`src/rtl/rc4_pkg.sv`:
```
// Shared types and helpers for the RC4 encryptor: top-level and swap-sequencer
// state encodings, table/key sizes and key-byte selection.
package rc4_pkg;

    localparam int unsigned S_SIZE    = 256;
    localparam int unsigned KEY_BYTES = 3;

    typedef enum logic [2:0] {
        IDLE,
        INIT,
        KSA_SWAP,
        PRGA_SWAP,
        PRGA_RD_F,
        PRGA_CAP_F,
        PRGA_WR_CT,
        DONE
    } state_t;

    typedef enum logic [2:0] {
        SW_IDLE,
        SW_RD_I,
        SW_CAP_I,
        SW_RD_J,
        SW_CAP_J,
        SW_WR_I,
        SW_WR_J
    } swap_state_t;

    // byte0 is the most significant byte of the 24-bit key
    function automatic logic [7:0] key_byte(input logic [23:0] key, input logic [1:0] idx);
        case (idx)
            2'd0:    return key[23:16];
            2'd1:    return key[15:8];
            default: return key[7:0];
        endcase
    endfunction

    function automatic logic [1:0] next_key_idx(input logic [1:0] idx);
        return (idx == 2'(KEY_BYTES - 1)) ? 2'd0 : idx + 2'd1;
    endfunction

endpackage

```
`src/rtl/rc4_swap_seq.sv`:
```
// Read-i / read-j / write-i / write-j swap sequencer shared by KSA and PRGA.
// Emits next-cycle S-port requests so the top can register the memory port.
module rc4_swap_seq
    import rc4_pkg::*;
(
    input  logic       clk,
    input  logic       reset,
    input  logic       go,
    input  logic       abort,
    input  logic       j_clr,
    input  logic [7:0] i_in,
    input  logic [7:0] inc,
    input  logic [7:0] s_q,
    output logic       ready,
    output logic       req_valid,
    output logic       req_wren,
    output logic       req_rden,
    output logic [7:0] req_addr,
    output logic [7:0] req_data,
    output logic [7:0] si,
    output logic [7:0] sj
);

    swap_state_t st, st_next;
    logic [7:0]  i_q, inc_q, j_q;
    logic        accept;

    always_comb begin
        ready   = (st == SW_WR_J);
        accept  = go && !abort && ((st == SW_IDLE) || (st == SW_WR_J));
        st_next = st;
        case (st)
            SW_IDLE:  st_next = accept ? SW_RD_I : SW_IDLE;
            SW_RD_I:  st_next = SW_CAP_I;
            SW_CAP_I: st_next = SW_RD_J;
            SW_RD_J:  st_next = SW_CAP_J;
            SW_CAP_J: st_next = SW_WR_I;
            SW_WR_I:  st_next = SW_WR_J;
            SW_WR_J:  st_next = accept ? SW_RD_I : SW_IDLE;
            default:  st_next = SW_IDLE;
        endcase
        if (abort) begin
            st_next = SW_IDLE;
        end

        // request describes the port operation of the state being entered
        req_valid = (st_next != SW_IDLE);
        req_wren  = 1'b0;
        req_rden  = 1'b0;
        req_addr  = '0;
        req_data  = '0;
        case (st_next)
            SW_RD_I: begin
                req_addr = i_in;
                req_rden = 1'b1;
            end
            SW_RD_J: begin
                req_addr = j_q + s_q + inc_q;
                req_rden = 1'b1;
            end
            SW_WR_I: begin
                req_addr = i_q;
                req_data = s_q;
                req_wren = 1'b1;
            end
            SW_WR_J: begin
                req_addr = j_q;
                req_data = si;
                req_wren = 1'b1;
            end
            default: ;
        endcase
    end

    always_ff @(posedge clk or posedge reset) begin
        if (reset) begin
            st    <= SW_IDLE;
            i_q   <= '0;
            inc_q <= '0;
            j_q   <= '0;
            si    <= '0;
            sj    <= '0;
        end else begin
            st <= st_next;
            if (accept) begin
                i_q   <= i_in;
                inc_q <= inc;
            end
            if (j_clr) begin
                j_q <= '0;
            end else if (st == SW_CAP_I) begin
                j_q <= j_q + s_q + inc_q;
            end
            if (st == SW_CAP_I) begin
                si <= s_q;
            end
            if (st == SW_CAP_J) begin
                sj <= s_q;
            end
        end
    end

endmodule

```
`src/rtl/rc4_encrypt_core.sv`:
```
// RC4 encryptor: S init, key schedule and keystream XOR over a plaintext image,
// driving external S, plaintext and ciphertext memories through registered ports.
module rc4_encrypt_core
    import rc4_pkg::*;
#(
    parameter int MSG_LEN = 32,
    parameter int AW      = 5
) (
    input  logic          clk,
    input  logic          reset,
    input  logic          start,
    input  logic          stop,
    input  logic [23:0]   secret_key,
    output logic          busy,
    output logic          done,
    output logic [7:0]    s_address,
    output logic [7:0]    s_data,
    output logic          s_wren,
    output logic          s_rden,
    input  logic [7:0]    s_q,
    output logic [AW-1:0] pt_address,
    output logic          pt_rden,
    input  logic [7:0]    pt_q,
    output logic [AW-1:0] ct_address,
    output logic [7:0]    ct_data,
    output logic          ct_wren
);

    localparam logic [AW-1:0] K_LAST = AW'(MSG_LEN - 1);

    state_t        state, state_next;
    logic [23:0]   key_q, key_d;
    logic [7:0]    i, i_d;
    logic [AW-1:0] k, k_d;
    logic [1:0]    kidx, kidx_d;
    logic          ksa_last, ksa_last_d;

    logic          seq_go, seq_abort, seq_j_clr, seq_ready;
    logic [7:0]    seq_i, seq_inc, seq_si, seq_sj;
    logic          seq_req_valid, seq_req_wren, seq_req_rden;
    logic [7:0]    seq_req_addr, seq_req_data;

    logic [7:0]    t_s_addr, t_s_data;
    logic          t_s_wren, t_s_rden;
    logic [AW-1:0] t_pt_addr, t_ct_addr;
    logic          t_pt_rden, t_ct_wren;
    logic [7:0]    t_ct_data;

    rc4_swap_seq u_swap (
        .clk       (clk),
        .reset     (reset),
        .go        (seq_go),
        .abort     (seq_abort),
        .j_clr     (seq_j_clr),
        .i_in      (seq_i),
        .inc       (seq_inc),
        .s_q       (s_q),
        .ready     (seq_ready),
        .req_valid (seq_req_valid),
        .req_wren  (seq_req_wren),
        .req_rden  (seq_req_rden),
        .req_addr  (seq_req_addr),
        .req_data  (seq_req_data),
        .si        (seq_si),
        .sj        (seq_sj)
    );

    always_comb begin
        state_next = state;
        key_d      = key_q;
        i_d        = i;
        k_d        = k;
        kidx_d     = kidx;
        ksa_last_d = ksa_last;
        seq_go     = 1'b0;
        seq_abort  = 1'b0;
        seq_j_clr  = 1'b0;
        seq_i      = i;
        seq_inc    = '0;
        t_s_addr   = '0;
        t_s_data   = '0;
        t_s_wren   = 1'b0;
        t_s_rden   = 1'b0;
        t_pt_addr  = '0;
        t_pt_rden  = 1'b0;
        t_ct_addr  = '0;
        t_ct_data  = '0;
        t_ct_wren  = 1'b0;

        case (state)
            IDLE: begin
                if (start) begin
                    state_next = INIT;
                    key_d      = secret_key;
                    i_d        = '0;
                    k_d        = '0;
                    kidx_d     = '0;
                    ksa_last_d = 1'b0;
                    seq_j_clr  = 1'b1;
                    t_s_wren   = 1'b1;
                end
            end
            INIT: begin
                // the final INIT cycle hands the port to the first KSA swap
                if (i == 8'(S_SIZE - 1)) begin
                    seq_go     = 1'b1;
                    seq_i      = '0;
                    seq_inc    = key_byte(key_q, kidx);
                    i_d        = 8'd1;
                    kidx_d     = next_key_idx(kidx);
                    state_next = KSA_SWAP;
                end else begin
                    i_d      = i + 8'd1;
                    t_s_addr = i + 8'd1;
                    t_s_data = i + 8'd1;
                    t_s_wren = 1'b1;
                end
            end
            KSA_SWAP: begin
                if (seq_ready) begin
                    seq_go = 1'b1;
                    if (!ksa_last) begin
                        seq_i      = i;
                        seq_inc    = key_byte(key_q, kidx);
                        i_d        = i + 8'd1;
                        kidx_d     = next_key_idx(kidx);
                        ksa_last_d = (i == 8'(S_SIZE - 1));
                    end else begin
                        seq_i      = 8'd1;
                        seq_j_clr  = 1'b1;
                        i_d        = 8'd1;
                        state_next = PRGA_SWAP;
                    end
                end
            end
            PRGA_SWAP: begin
                if (seq_ready) begin
                    state_next = PRGA_RD_F;
                    t_s_addr   = seq_si + seq_sj;
                    t_s_rden   = 1'b1;
                    t_pt_addr  = k;
                    t_pt_rden  = 1'b1;
                end
            end
            PRGA_RD_F: state_next = PRGA_CAP_F;
            PRGA_CAP_F: begin
                state_next = PRGA_WR_CT;
                t_ct_addr  = k;
                t_ct_data  = s_q ^ pt_q;
                t_ct_wren  = 1'b1;
            end
            PRGA_WR_CT: begin
                if (k == K_LAST) begin
                    state_next = DONE;
                end else begin
                    seq_go     = 1'b1;
                    seq_i      = i + 8'd1;
                    i_d        = i + 8'd1;
                    k_d        = k + 1'b1;
                    state_next = PRGA_SWAP;
                end
            end
            DONE:    state_next = IDLE;
            default: state_next = IDLE;
        endcase

        if (stop && (state != IDLE)) begin
            state_next = IDLE;
            seq_abort  = 1'b1;
            seq_go     = 1'b0;
            seq_j_clr  = 1'b0;
            t_s_addr   = '0;
            t_s_data   = '0;
            t_s_wren   = 1'b0;
            t_s_rden   = 1'b0;
            t_pt_addr  = '0;
            t_pt_rden  = 1'b0;
            t_ct_addr  = '0;
            t_ct_data  = '0;
            t_ct_wren  = 1'b0;
        end
    end

    always_ff @(posedge clk or posedge reset) begin
        if (reset) begin
            state      <= IDLE;
            key_q      <= '0;
            i          <= '0;
            k          <= '0;
            kidx       <= '0;
            ksa_last   <= 1'b0;
            busy       <= 1'b0;
            done       <= 1'b0;
            s_address  <= '0;
            s_data     <= '0;
            s_wren     <= 1'b0;
            s_rden     <= 1'b0;
            pt_address <= '0;
            pt_rden    <= 1'b0;
            ct_address <= '0;
            ct_data    <= '0;
            ct_wren    <= 1'b0;
        end else begin
            state      <= state_next;
            key_q      <= key_d;
            i          <= i_d;
            k          <= k_d;
            kidx       <= kidx_d;
            ksa_last   <= ksa_last_d;
            busy       <= (state_next != IDLE) && (state_next != DONE);
            done       <= (state_next == DONE);
            s_address  <= seq_req_valid ? seq_req_addr : t_s_addr;
            s_data     <= seq_req_valid ? seq_req_data : t_s_data;
            s_wren     <= seq_req_valid ? seq_req_wren : t_s_wren;
            s_rden     <= seq_req_valid ? seq_req_rden : t_s_rden;
            pt_address <= t_pt_addr;
            pt_rden    <= t_pt_rden;
            ct_address <= t_ct_addr;
            ct_data    <= t_ct_data;
            ct_wren    <= t_ct_wren;
        end
    end

endmodule

```
`config.mk`:
```
export PLATFORM = ihp-sg13g2
export DESIGN_NAME = rc4_encrypt_core
export DESIGN_NICKNAME = d
export VERILOG_FILES = /design/src/rtl/rc4_pkg.sv /design/src/rtl/rc4_swap_seq.sv /design/src/rtl/rc4_encrypt_core.sv
export SDC_FILE = /design/constraint.sdc
export NUM_CORES = 1
export LEC_CHECK = 0
export ABC_AREA = 1
export BUFFER_PORTS_ARGS = -buffer_cell sg13g2_buf_2
export CAP_MARGIN = 10
export CORE_MARGIN = 25
export CORE_UTILIZATION = 61
export CTS_CLUSTER_DIAMETER = 50
export DETAILED_ROUTE_END_ITERATION = 8
export PLACE_DENSITY_LB_ADDON = 0.05
export SLEW_MARGIN = 20
export SYNTH_ARGS = -nofsm -noshare
export SYNTH_HDL_FRONTEND = slang
export SYNTH_HIERARCHICAL = 1
export SYNTH_SLANG_ARGS = --single-unit
```
`constraint.sdc`:
```
create_clock -name clk -period 3.9 [get_ports clk]
set_clock_uncertainty 0.1 [all_clocks]
set_input_delay 0.195 -clock clk [delete_from_list [all_inputs] [get_ports clk]]
set_output_delay 0.195 -clock clk [all_outputs]
set_load 0.005 [all_outputs]
```
== Word-level counts from Yosys, hierarchy flattened ==
Cells that the tools add are included.
Word-level totals
  bits in registers: 126
  input bits: 44
Cells by class
  bitwise logic cells: 1
  add/sub/neg operators: 6
  multiplexer cells: 80
  reduce and logical (&&, ||, !) cells: 25
  equal/unequal tests: 28
Operator list (number)
  8-bit 2-to-1 mux: 22
  8-bit case mux with 2 select lines: 4
  8-bit case mux with 4 select lines: 2
  5-bit 2-to-1 mux: 7
  3-bit == test, second input constant: 10
  8-bit adder: 3
  3-bit 2-to-1 mux: 8
  3-bit case mux with 8 select lines: 1
  8-bit case mux with 3 select lines: 1
  1-bit 2-to-1 mux: 23
  3-bit case mux with 6 select lines: 1
  3-bit by 2-bit == test with 1-bit output, second input constant: 5
  3-bit nonzero test: 4
  2-bit 2-to-1 mux: 5
  2-bit != test, second input constant: 5
  5-bit case mux with 2 select lines: 1
  3-bit by 1-bit == test with 1-bit output, second input constant: 3
  3-bit AND reduction: 3
  8-bit by 1-bit adder with 8-bit output, second input constant: 1
  8-bit == test, second input constant: 1
  8-bit bitwise XOR: 1
  3-bit logical NOT: 2
  1-bit case mux with 2 select lines: 3
  2-bit case mux with 3 select lines: 1
  other kinds (16): 23

== Logic depth before layout (Yosys ltp) ==
Gate-level depths: netlist (run 1).
  word-level depth: 13
  mapped depth: 20

== Modules after synthesis ==
The synthesis (run 1) kept the hierarchy.
Modules (own cells, without submodules)
  rc4_encrypt_core: instances 1, cells an instance 424, area each 7218.6 um^2
  rc4_swap_seq: instances 1, cells an instance 301, area each 4349.0 um^2

== Worst setup path before layout (run 1) ==
No wires, ideal clock.
  path kind: register to register
  start: register i[0]
  end: register s_address[2]
  path slack: 1.886 ns
  library setup time: 0.122 ns
  cell stages (with the launch flop): 21
  required time: 3.678 ns
  arrival time: 1.792 ns
  buffers on the path: 1
  cells stage by stage: dfrbpq_1 nand3_1 nor2_2 nand3_1 nor2_2 nand2_2 nor2_2 inv_1 a21oi_1 o21ai_1 nand3_1 nand2_1 o21ai_1 buf_1 nor2_1 nand2_1 inv_1 nand2_1 inv_1 a21oi_1 o21ai_1
Between the ends
  elaborated cells on any way between the ends: 23
RTL lines
  start, declared: RTL line rc4_encrypt_core.sv:33  | logic [7:0] i, i_d;
  start signal, assigned: RTL line rc4_encrypt_core.sv:206  | i <= i_d;
  8-bit == test: RTL line rc4_encrypt_core.sv:105  | if (i == 8'(S_SIZE - 1)) begin
  1-bit 2-to-1 mux: RTL line rc4_encrypt_core.sv:105
  1-bit case mux with 3 select lines: RTL line rc4_encrypt_core.sv:90  | case (state)
  1-bit 2-to-1 mux: RTL line rc4_encrypt_core.sv:167  | if (stop && (state != IDLE)) begin
  net seq_go: RTL line rc4_encrypt_core.sv:38  | logic seq_go, seq_abort, seq_j_clr, seq_ready;
  1-bit logical AND (2 in a row): RTL line rc4_swap_seq.sv:30  | accept = go && !abort && ((st == SW_IDLE) || (st == SW_WR_J));
  1-bit 2-to-1 mux: RTL line rc4_swap_seq.sv:33, rc4_swap_seq.sv:39
  3-bit case mux with 6 select lines: RTL line rc4_swap_seq.sv:32  | case (st)
  3-bit 2-to-1 mux: RTL line rc4_swap_seq.sv:42  | if (abort) begin
  3-bit nonzero test: RTL line rc4_swap_seq.sv:47  | req_valid = (st_next != SW_IDLE);
  net seq_req_valid: RTL line rc4_encrypt_core.sv:40  | logic seq_req_valid, seq_req_wren, seq_req_rden;
  8-bit 2-to-1 mux: RTL line rc4_encrypt_core.sv:212  | s_address <= seq_req_valid ? seq_req_addr : t_s_addr;
  end signal, assigned: RTL line rc4_encrypt_core.sv:212
  end, declared: RTL line rc4_encrypt_core.sv:16  | output logic [7:0] s_address,
The timed path passes the listed nets, and every way through them passes these cells.
A chain may end at the register's enable or synchronous reset.

== Worst setup path after layout (run 1) ==
Ends and elaborated chain as after synthesis.

==> metrics.cfg, run 1 <==
[status]
status = complete, but fails checks
failed_checks = max-fanout violations

[critical_path]
path_delay_family = simple AND/OR/NAND/NOR gates
crit_slowest_cell = dfrbpq_1
worstPathRequired_ns = 4.11
arrival_ns = 2.59
worst-setup-path-type = register to register
path_max_fanout = 7
path_cells = nand3_1, nor2_2, nand3_1, nor2_2, nand2_2, nor2_2, inv_1, a21oi_1, o21ai_1, nand3_1, nand2_1, o21ai_1, nor2_1, nand2_1, inv_1, nand2_1, inv_1, a21oi_1, o21ai_1
critical_path_buf_inv_count = 3
start_kind = register
max_stage_delay_ns = 0.26
end_kind = register

[timing]
worst_slew_pin_slew_ns = 0.379
setup_viol = 0
finalCritPeriodShare_pct = 61.1
finalHoldViolations = 0
min_period_ns = 2.38
whs_ns = 0.0263
report.final.slew_viol_count = 0
timing.fmax_ghz = 0.420
drv_fanout = 1
rsz0062_at_grt = false
relSlewSlack_pct = 84.9
worst_slack_ns = 1.52
setup_tns_ns = 0

[clocking]
cts.sinks = 126
cts_tree = done
cts_resized = 0
cts_buffers = 49
htree_levels = 5
clk_pin_slew_worst_paths_ns = 0.04
clock_latency_ns = 0.43
clockBufferDepth = 3
root_buffer = buf_4

[detailed_routing]
vias = 5756
finalWirelength_um = 25200
first_pass_iters = 5
post_drt_wl_per_cell_um = 27.0
viasPerCell = 6.16
drt-initial-drc-count = 394
drc = 0
postRouteAntennaNets = 0

[synth]
ys_seq_area_share_pct = 53.4
netlist_area_um2 = 11600
avgSynthCellArea_um2 = 16.0
synth_cell_types = 30
ys_ff_latch = 126
yosys_warnings = 4
postSynthCellCount = 725
synth.net_count = 769

[layout]
layout_commonest_cell = nand2_1
area_growth_pct = 22.6
final-instance-count-excl-fill = 935
diodes = 0
nNetsFinal = 979
drive_gt1_share_pct = 17.9
final_cell_mix = nand2_1, dfrbpq_1, inv_1, buf_2, o21ai_1
final_util_pct = 76.2

[placement]
dp_worst_setup_slack_ns = 1.59
dp_hpwl_um = 18800
gp_congestion = 0.511
io_buffers = 83
post-place-cells = 835

[flow_run]
max_cap_violations = 0

[power_and_ir_drop]
vdd.ir_drop.worst_v = 0.00697
powerDensity_nw_per_um2 = 346
p_leak_uw = 0.381

[global_routing]
grt_max_degree = 17
track_usage_pct = 9.56
gr-total-overflow = 0
grt_pass1_wl_um = 39100
antenna_found_initial = 0
grt_pass1_vias = 5788

[die]
taps = 0
die_area_um2 = 35200
ioPinCount = 84
row_count = 36
fp.dieH_um = 188
start_util_pct = 62.1
die_w_um = 188
core-area_um2 = 18600

[worst_hold_path]
hold_class = input pin to register

==> metal layers <==
layer	wire length, µm	GRT usage, %	up-vias
Metal3	11300	15.1	221
Metal2	12700	23.9	2635
Metal4	1230	0.211	2
Metal1	-	-	2898
Metal5	20	0	-
==> where the power goes <==
group          switching, µW  internal, µW
registers                184          2330
clock network            366           610
logic                    857           561
==> state kept, by name, indices dropped and copies added, names as in the netlist, 8 cells and up <==
signal and cells:
s_address 8, key_q 24, u_swap/i_q 8, s_data 8, i 8, ct_data 8, u_swap/j_q 8, u_swap/si 8
u_swap/sj 8, u_swap/inc_q 8
==> cell families (layout without fill, tap and decap cells) <==
kind of cell / count (synthesis) / in the layout / synth area share [%]
buf+inv: 112 / 322 / 5.71
mux: 29 / 29 / 4.56
simple gates: 264 / 264 / 18.3
flops: 126 / 126 / 53.4
xor+xnor: 42 / 42 / 5.27
compound gates: 152 / 152 / 12.8
==> tightest hold or removal path, cell delays in order <==
cell	delay [ns]
buf_2	0.06
inv_1	0.04
nor2_1	0.13
a21oi_1	0.07
==> layout make-up <==
type | instances | area (µm²)
Clock inverter | 2 | 10.9
Inverter | 99 | 561
Timing Repair Buffer | 172 | 1840
Fill cell | 790 | 4440
Clock buffer | 49 | 856
Multi-Input combinational cell | 487 | 4740
Sequential cell | 126 | 6170
==> what timing repair did <==
item                                   CTS  global route
setup buffers                            0             0
hold buffers                            49             0
endpoints found under the hold margin   58             0
==> metrics by stage <==
step	total power, µW	cell area, µm²
floorplan	3450	11600
global placement	3820	12500
detailed placement	3870	12500
CTS	4880	14200
global route	5160	14200
finish	4900	14200
==> synthesized netlist by cell type, drive strengths merged <==
cell type  instances  area (µm²)
a21o               9         114
a21oi             42         381
a221oi             3        43.5
a22oi             27         293
and2               3        27.2
and3               1        12.7
buf               13        99.8
dfrbpq           126        6170
inv               99         561
mux2              29         528
nand2            139        1050
nand2b             4        36.3
nand3             20         181
nand4              6        65.3
nor2              73         566
nor2b              7        67.1
nor3               9        96.2
nor4               1        10.9
o21ai             71         644
or2                1        9.07
xnor2             25         363
xor2              17         247
==> final timing paths <==
path	start	endpoint	slack (ns)	depth (start not counted)
max in group asynchronous	reset	pt_address[2]	2.39	7
worst min register to register	k[4]	k[4]	0.20	2
min in group asynchronous	reset	u_swap/j_q[2]	0.30	3
worst max register to register	i[0]	s_address[2]	1.52	19
worst max-delay path	i[0]	s_address[2]	1.52	19
worst min-delay path	start	ksa_last	0.03	4
(Power assumes the default switching activity.)
==> run 2: changes to the inputs <==
Settings changed: CORE_UTILIZATION 61 to 58.
Clock period 3.9 ns to 2.3 ns, I/O delays scaled along.
==> metrics.cfg, run 2 (synthesis results as in run 1) <==
[timing]
timing.fmax_ghz = 0.453  ; was 0.420 GHz
report.final.slew_viol_count = 0  ; unchanged
setup_viol = 0  ; unchanged
min_period_ns = 2.21  ; was 2.38 ns
worst_slew_pin_slew_ns = 0.383  ; was 0.379 ns
relSlewSlack_pct = 84.7  ; was 84.9%
finalHoldViolations = 0  ; unchanged
drv_fanout = 1  ; unchanged
finalCritPeriodShare_pct = 96.0  ; was 61.1%

[layout]
drive_gt1_share_pct = 18.6  ; was 17.9%
area_growth_pct = 29.2  ; was 22.6%
final-instance-count-excl-fill = 948  ; was 935
largest_reg_flops = 24  ; unchanged
final_cell_mix = nand2_1, dfrbpq_1, inv_1, buf_2, o21ai_1  ; unchanged
nNetsFinal = 992  ; was 979
final_cell_area_um2 = 14900  ; was 14200 µm²
regMostFlops = key_q  ; unchanged
diodes = 0  ; unchanged

[critical_path]
start_kind = register  ; unchanged
worst-setup-path-type = register to register  ; unchanged
end_kind = register  ; unchanged
worstPathRequired_ns = 2.43  ; was 4.11 ns
arrival_ns = 2.34  ; was 2.59 ns
path_max_fanout = 7  ; unchanged

[clocking]
clk_pin_slew_worst_paths_ns = 0.02  ; was 0.04 ns
cts_buffers = 49  ; unchanged
cts_tree = done  ; unchanged
clockBufferDepth = 3  ; unchanged
cts.sinks = 126  ; unchanged
clock_latency_ns = 0.36  ; was 0.43 ns
htree_levels = 5  ; unchanged
root_buffer = buf_8  ; was buf_4

[placement]
post-place-cells = 843  ; was 835
placed_area_um2 = 12600  ; was 12500 µm²
gp_congestion = 0.516  ; was 0.511
dp_hpwl_um = 19000  ; was 18800 µm
io_buffers = 83  ; unchanged

[power_and_ir_drop]
vdd.ir_drop.worst_v = 0.00987  ; was 0.00697 V
p_leak_uw = 0.397  ; was 0.381 µW
powerDensity_nw_per_um2 = 641  ; was 346 nW/µm²
power_uw = 9580  ; was 4900 µW

[status]
failed_checks = max-fanout violations  ; unchanged
status = complete, but fails checks  ; unchanged

[die]
ioPinCount = 84  ; unchanged
start_util_pct = 60.4  ; was 62.1%
taps = 0  ; unchanged
die_w_um = 191  ; was 188 µm
core-area_um2 = 19100  ; was 18600 µm²
fp.dieH_um = 191  ; was 188 µm
row_count = 36  ; unchanged
die_area_um2 = 36600  ; was 35200 µm²

[global_routing]
gr-total-overflow = 0  ; unchanged
grt_pass1_wl_um = 40800  ; was 39100 µm
grt_max_degree = 17  ; unchanged
grt_use_metal4_pct = 0.183  ; was 0.211%
track_usage_pct = 9.87  ; was 9.56%
use_metal2_pct = 25.0  ; was 23.9%
antenna_found_initial = 0  ; unchanged
top_usage_layer = Metal2  ; unchanged
metal3_usage_pct = 15.4  ; was 15.1%
grt_pass1_vias = 5936  ; was 5788

[worst_hold_path]
hold_class = input pin to register  ; unchanged

[detailed_routing]
vias = 5790  ; was 5756
finalWirelength_um = 26400  ; was 25200 µm
post_drt_wl_per_cell_um = 27.8  ; was 27.0 µm
drt-initial-drc-count = 419  ; was 394
drc = 0  ; unchanged
viasPerCell = 6.11  ; was 6.16
postRouteAntennaNets = 0  ; unchanged
first_pass_iters = 6  ; was 5

[flow_run]
max_cap_violations = 0  ; unchanged

## run 2: layer usage
layer	wire length, µm	part of all wire, %	up-vias
Metal1	-	-	2926
Metal2	13700	52	2686
Metal3	11500	44	174
Metal4	1200	4.5	4
Metal5	39	0.15	-
## run 2: worst max-delay path, stage by stage, from the launching register on
cell	delay (ns)
dfrbpq_1	0.23
nand3_1	0.18
nor2_2	0.13
nand3_1	0.15
nor2_2	0.15
nand2_2	0.09
nor2_2	0.08
inv_1	0.06
a21oi_1	0.08
o21ai_1	0.09
nand3_1	0.06
nand2_1	0.07
inv_1	0.08
nand2_2	0.07
buf_2	0.13
buf_1	0.11
o21ai_1	0.10
nand2_1	0.08
o21ai_1	0.05
## run 2: stage by stage
step | worst slack, ns | utilization, % | TNS (ns) | hold slack, ns
floorplan | 0.286 | - | 0 | 0.0794
global placement | 0.248 | 65.7 | 0 | 0.173
detailed placement | 0.167 | 65.7 | 0 | 0.173
CTS | 0.125 | 77.8 | 0 | 0.0285
global route | -0.0344 | 78.1 | -0.0784 | 0.0568
finish | 0.0924 | 78.1 | 0 | 0.0377
## run 2: final timing paths
kind,from,endpoint,slack [ns],cells after the start
worst max-delay path,i[1],s_data[0],0.09,18
worst min-delay path,start,k[1],0.04,4
worst max register to register,i[1],s_data[0],0.09,18
worst min register to register,k[4],k[4],0.20,2
max in group asynchronous,reset,busy,1.40,5
min in group asynchronous,reset,u_swap/inc_q[2],0.07,2
## run 2: report_power, final
part	total, µW	internal, µW	switching [µW]
clock network	2880	2060	824
logic	2430	971	1460
registers	4270	3950	315
total	9580	6980	2600
## run 2: final cells by class
type | instances | area (µm²)
fillers | 742 | 4200
inverters | 99 | 562
multi-input cells | 487 | 4740
clock inverters | 2 | 10.9
repair buffers | 185 | 1950
flip-flops and latches | 126 | 6170
clock buffers | 49 | 1500
## run 2: timing repair
item,CTS,global route
hold endpoints to repair,58,0
setup buffers,0,5
endpoints found under the setup margin,0,16
hold buffers,49,0
gates resized for setup,0,3
==> run 3: changes to the inputs <==
Settings changed: REMOVE_ABC_BUFFERS from default to 1.
==> metrics.cfg, run 3 (synthesis results as in run 1) <==
[status]
status = complete, but fails checks  ; unchanged
failed_checks = max-fanout violations  ; unchanged

[layout]
regMostFlops = key_q  ; unchanged
diodes = 0  ; unchanged
nNetsFinal = 993  ; was 992
largest_reg_flops = 24  ; unchanged
area_growth_pct = 29.4  ; was 29.2%
drive_gt1_share_pct = 18.8  ; was 18.6%
final_cell_mix = dfrbpq_1, nand2_1, inv_1, buf_2, o21ai_1  ; was nand2_1, dfrbpq_1, inv_1, buf_2, o21ai_1
layout_commonest_cell = dfrbpq_1

[critical_path]
path_max_fanout = 8  ; was 7
path_cells = nand3_1, nor2_2, nand3_1, nor2_2, nand2_2, nor2_2, inv_1, a21oi_1, o21ai_1, nand3_1, nand2_2, o21ai_1, buf_2, buf_2, inv_1, o21ai_1  ; was nand3_1, nor2_2, nand3_1, nor2_2, nand2_2, nor2_2, inv_1, a21oi_1, o21ai_1, nand3_1, nand2_1, inv_1, nand2_2, buf_2, buf_1, o21ai_1, nand2_1, o21ai_1
max_stage_delay_ns = 0.22  ; was 0.23 ns
arrival_ns = 2.27  ; was 2.34 ns
worst-setup-path-type = register to register  ; unchanged
worstPathRequired_ns = 2.43  ; about the same
crit_slowest_cell = dfrbpq_1  ; unchanged
start_kind = register  ; unchanged
end_kind = register  ; unchanged

[global_routing]
grt_pass1_wl_um = 40300  ; was 40800 µm
metal3_usage_pct = 14.7  ; was 15.4%
grt_use_metal4_pct = 0.110  ; was 0.183%
use_metal2_pct = 24.8  ; was 25.0%
gr-total-overflow = 0  ; unchanged
top_usage_layer = Metal2  ; unchanged
track_usage_pct = 9.62  ; was 9.87%
grt_max_degree = 17  ; unchanged
antenna_found_initial = 0  ; unchanged
grt_pass1_vias = 5941  ; was 5936

[detailed_routing]
postRouteAntennaNets = 0  ; unchanged
viasPerCell = 6.15  ; was 6.11
post_drt_wl_per_cell_um = 26.9  ; was 27.8 µm
vias = 5835  ; was 5790
first_pass_iters = 5  ; was 6
drc = 0  ; unchanged
drt-initial-drc-count = 423  ; was 419
finalWirelength_um = 25600  ; was 26400 µm

[timing]
relSlewSlack_pct = 86.4  ; was 84.7%
finalHoldViolations = 0  ; unchanged
min_period_ns = 2.14  ; was 2.21 ns
drv_fanout = 1  ; unchanged
report.final.slew_viol_count = 0  ; unchanged
timing.fmax_ghz = 0.467  ; was 0.453 GHz
worst_slew_pin_slew_ns = 0.340  ; was 0.383 ns
setup_tns_ns = 0  ; unchanged
setup_viol = 0  ; unchanged
finalCritPeriodShare_pct = 93.1  ; was 96.0%
rsz0062_at_grt = false

[placement]
gp_congestion = 0.520  ; was 0.516
dp_hpwl_um = 19000  ; about the same
io_buffers = 83  ; unchanged

[die]
start_util_pct = 60.4  ; unchanged
row_count = 36  ; unchanged
ioPinCount = 84  ; unchanged
taps = 0  ; unchanged
core-area_um2 = 19100  ; unchanged
fp.dieH_um = 191  ; unchanged
die_w_um = 191  ; unchanged
die_area_um2 = 36600  ; unchanged

[power_and_ir_drop]
power_uw = 9590  ; was 9580 µW
vdd.ir_drop.worst_v = 0.00861  ; was 0.00987 V
p_leak_uw = 0.393  ; was 0.397 µW
powerDensity_nw_per_um2 = 640  ; was 641 nW/µm²

[clocking]
clockBufferDepth = 3  ; unchanged
clock_latency_ns = 0.36  ; about the same
cts_buffers = 49  ; unchanged
cts.sinks = 126  ; unchanged
htree_levels = 5  ; unchanged
cts_tree = done  ; unchanged
clk_pin_slew_worst_paths_ns = 0.02  ; about the same
root_buffer = buf_8  ; unchanged

[worst_hold_path]
hold_class = input pin to asynchronous set/reset pin  ; was input pin to register

[flow_run]
max_cap_violations = 0  ; unchanged

-- run 3: cell types whose count changed in the layout (fill, tap and decap cells not counted) --
cell,before,now
inv_1,90,89
nand2_2,13,14
dlygate4sd3_1,49,50
inv_4,1,2
nand2_1,126,125
-- run 3: path summary, 6_finish.rpt --
path / from / end / slack [ns] / depth (start not counted)
worst min register to register: k[4] / k[4] / 0.21 / 2
worst max-delay path: i[1] / s_wren / 0.16 / 16
min in group clk: stop / ct_wren / 0.15 / 3
max in group asynchronous: reset / state[0] / 1.43 / 4
worst min-delay path: reset / u_swap/si[2] / 0.04 / 2
worst max register to register: i[1] / s_wren / 0.16 / 16
-- run 3: timing repair --
action / CTS / global route
hold buffers: 50 / 0
setup buffers: 0 / 5
gates resized for setup: 0 / 9
endpoints found under the setup margin: 0 / 17
hold endpoints to repair: 55 / 0
-- run 3: final cells by class --
| class | count | area [µm²] |
|---|---|---|
| multi-input cells | 487 | 4750 |
| flip-flops and latches | 126 | 6170 |
| fillers | 749 | 4170 |
| clock buffers | 49 | 1500 |
| clock inverters | 2 | 10.9 |
| inverters | 99 | 568 |
| repair buffers | 186 | 1970 |
-- run 3: through the flow --
step                hold WS (ns)  std cells  setup WS, ns  util, %  instance area, µm²
floorplan                 0.0794        712         0.140        -               11500
global placement           0.156        843         0.234     65.7               12600
detailed placement         0.156        843         0.113     65.7               12600
CTS                       0.0279        944        0.0991     77.9               14900
global route              0.0470        949       0.00381     78.2               15000
finish                    0.0386        949         0.159     78.2               15000
-- run 3: per-layer routing --
metal	wire length, µm	vias up
Metal1	-	2925
Metal2	13500	2686
Metal3	10900	220
Metal4	1120	4
Metal5	24	-
-- run 3: critical path, delay by kind of cell (launching register included) --
family | cells | cell delay [ns]
buf+inv | 4 | 0.41
simple gates | 8 | 0.91
flops | 1 | 0.22
compound gates | 4 | 0.35
-- run 3: power breakdown --
group,switching [µW],total [µW],internal [µW]
clock,822,2880,2060
sequential,306,4260,3950
combinational,1470,2440,979
total,2590,9590,6990
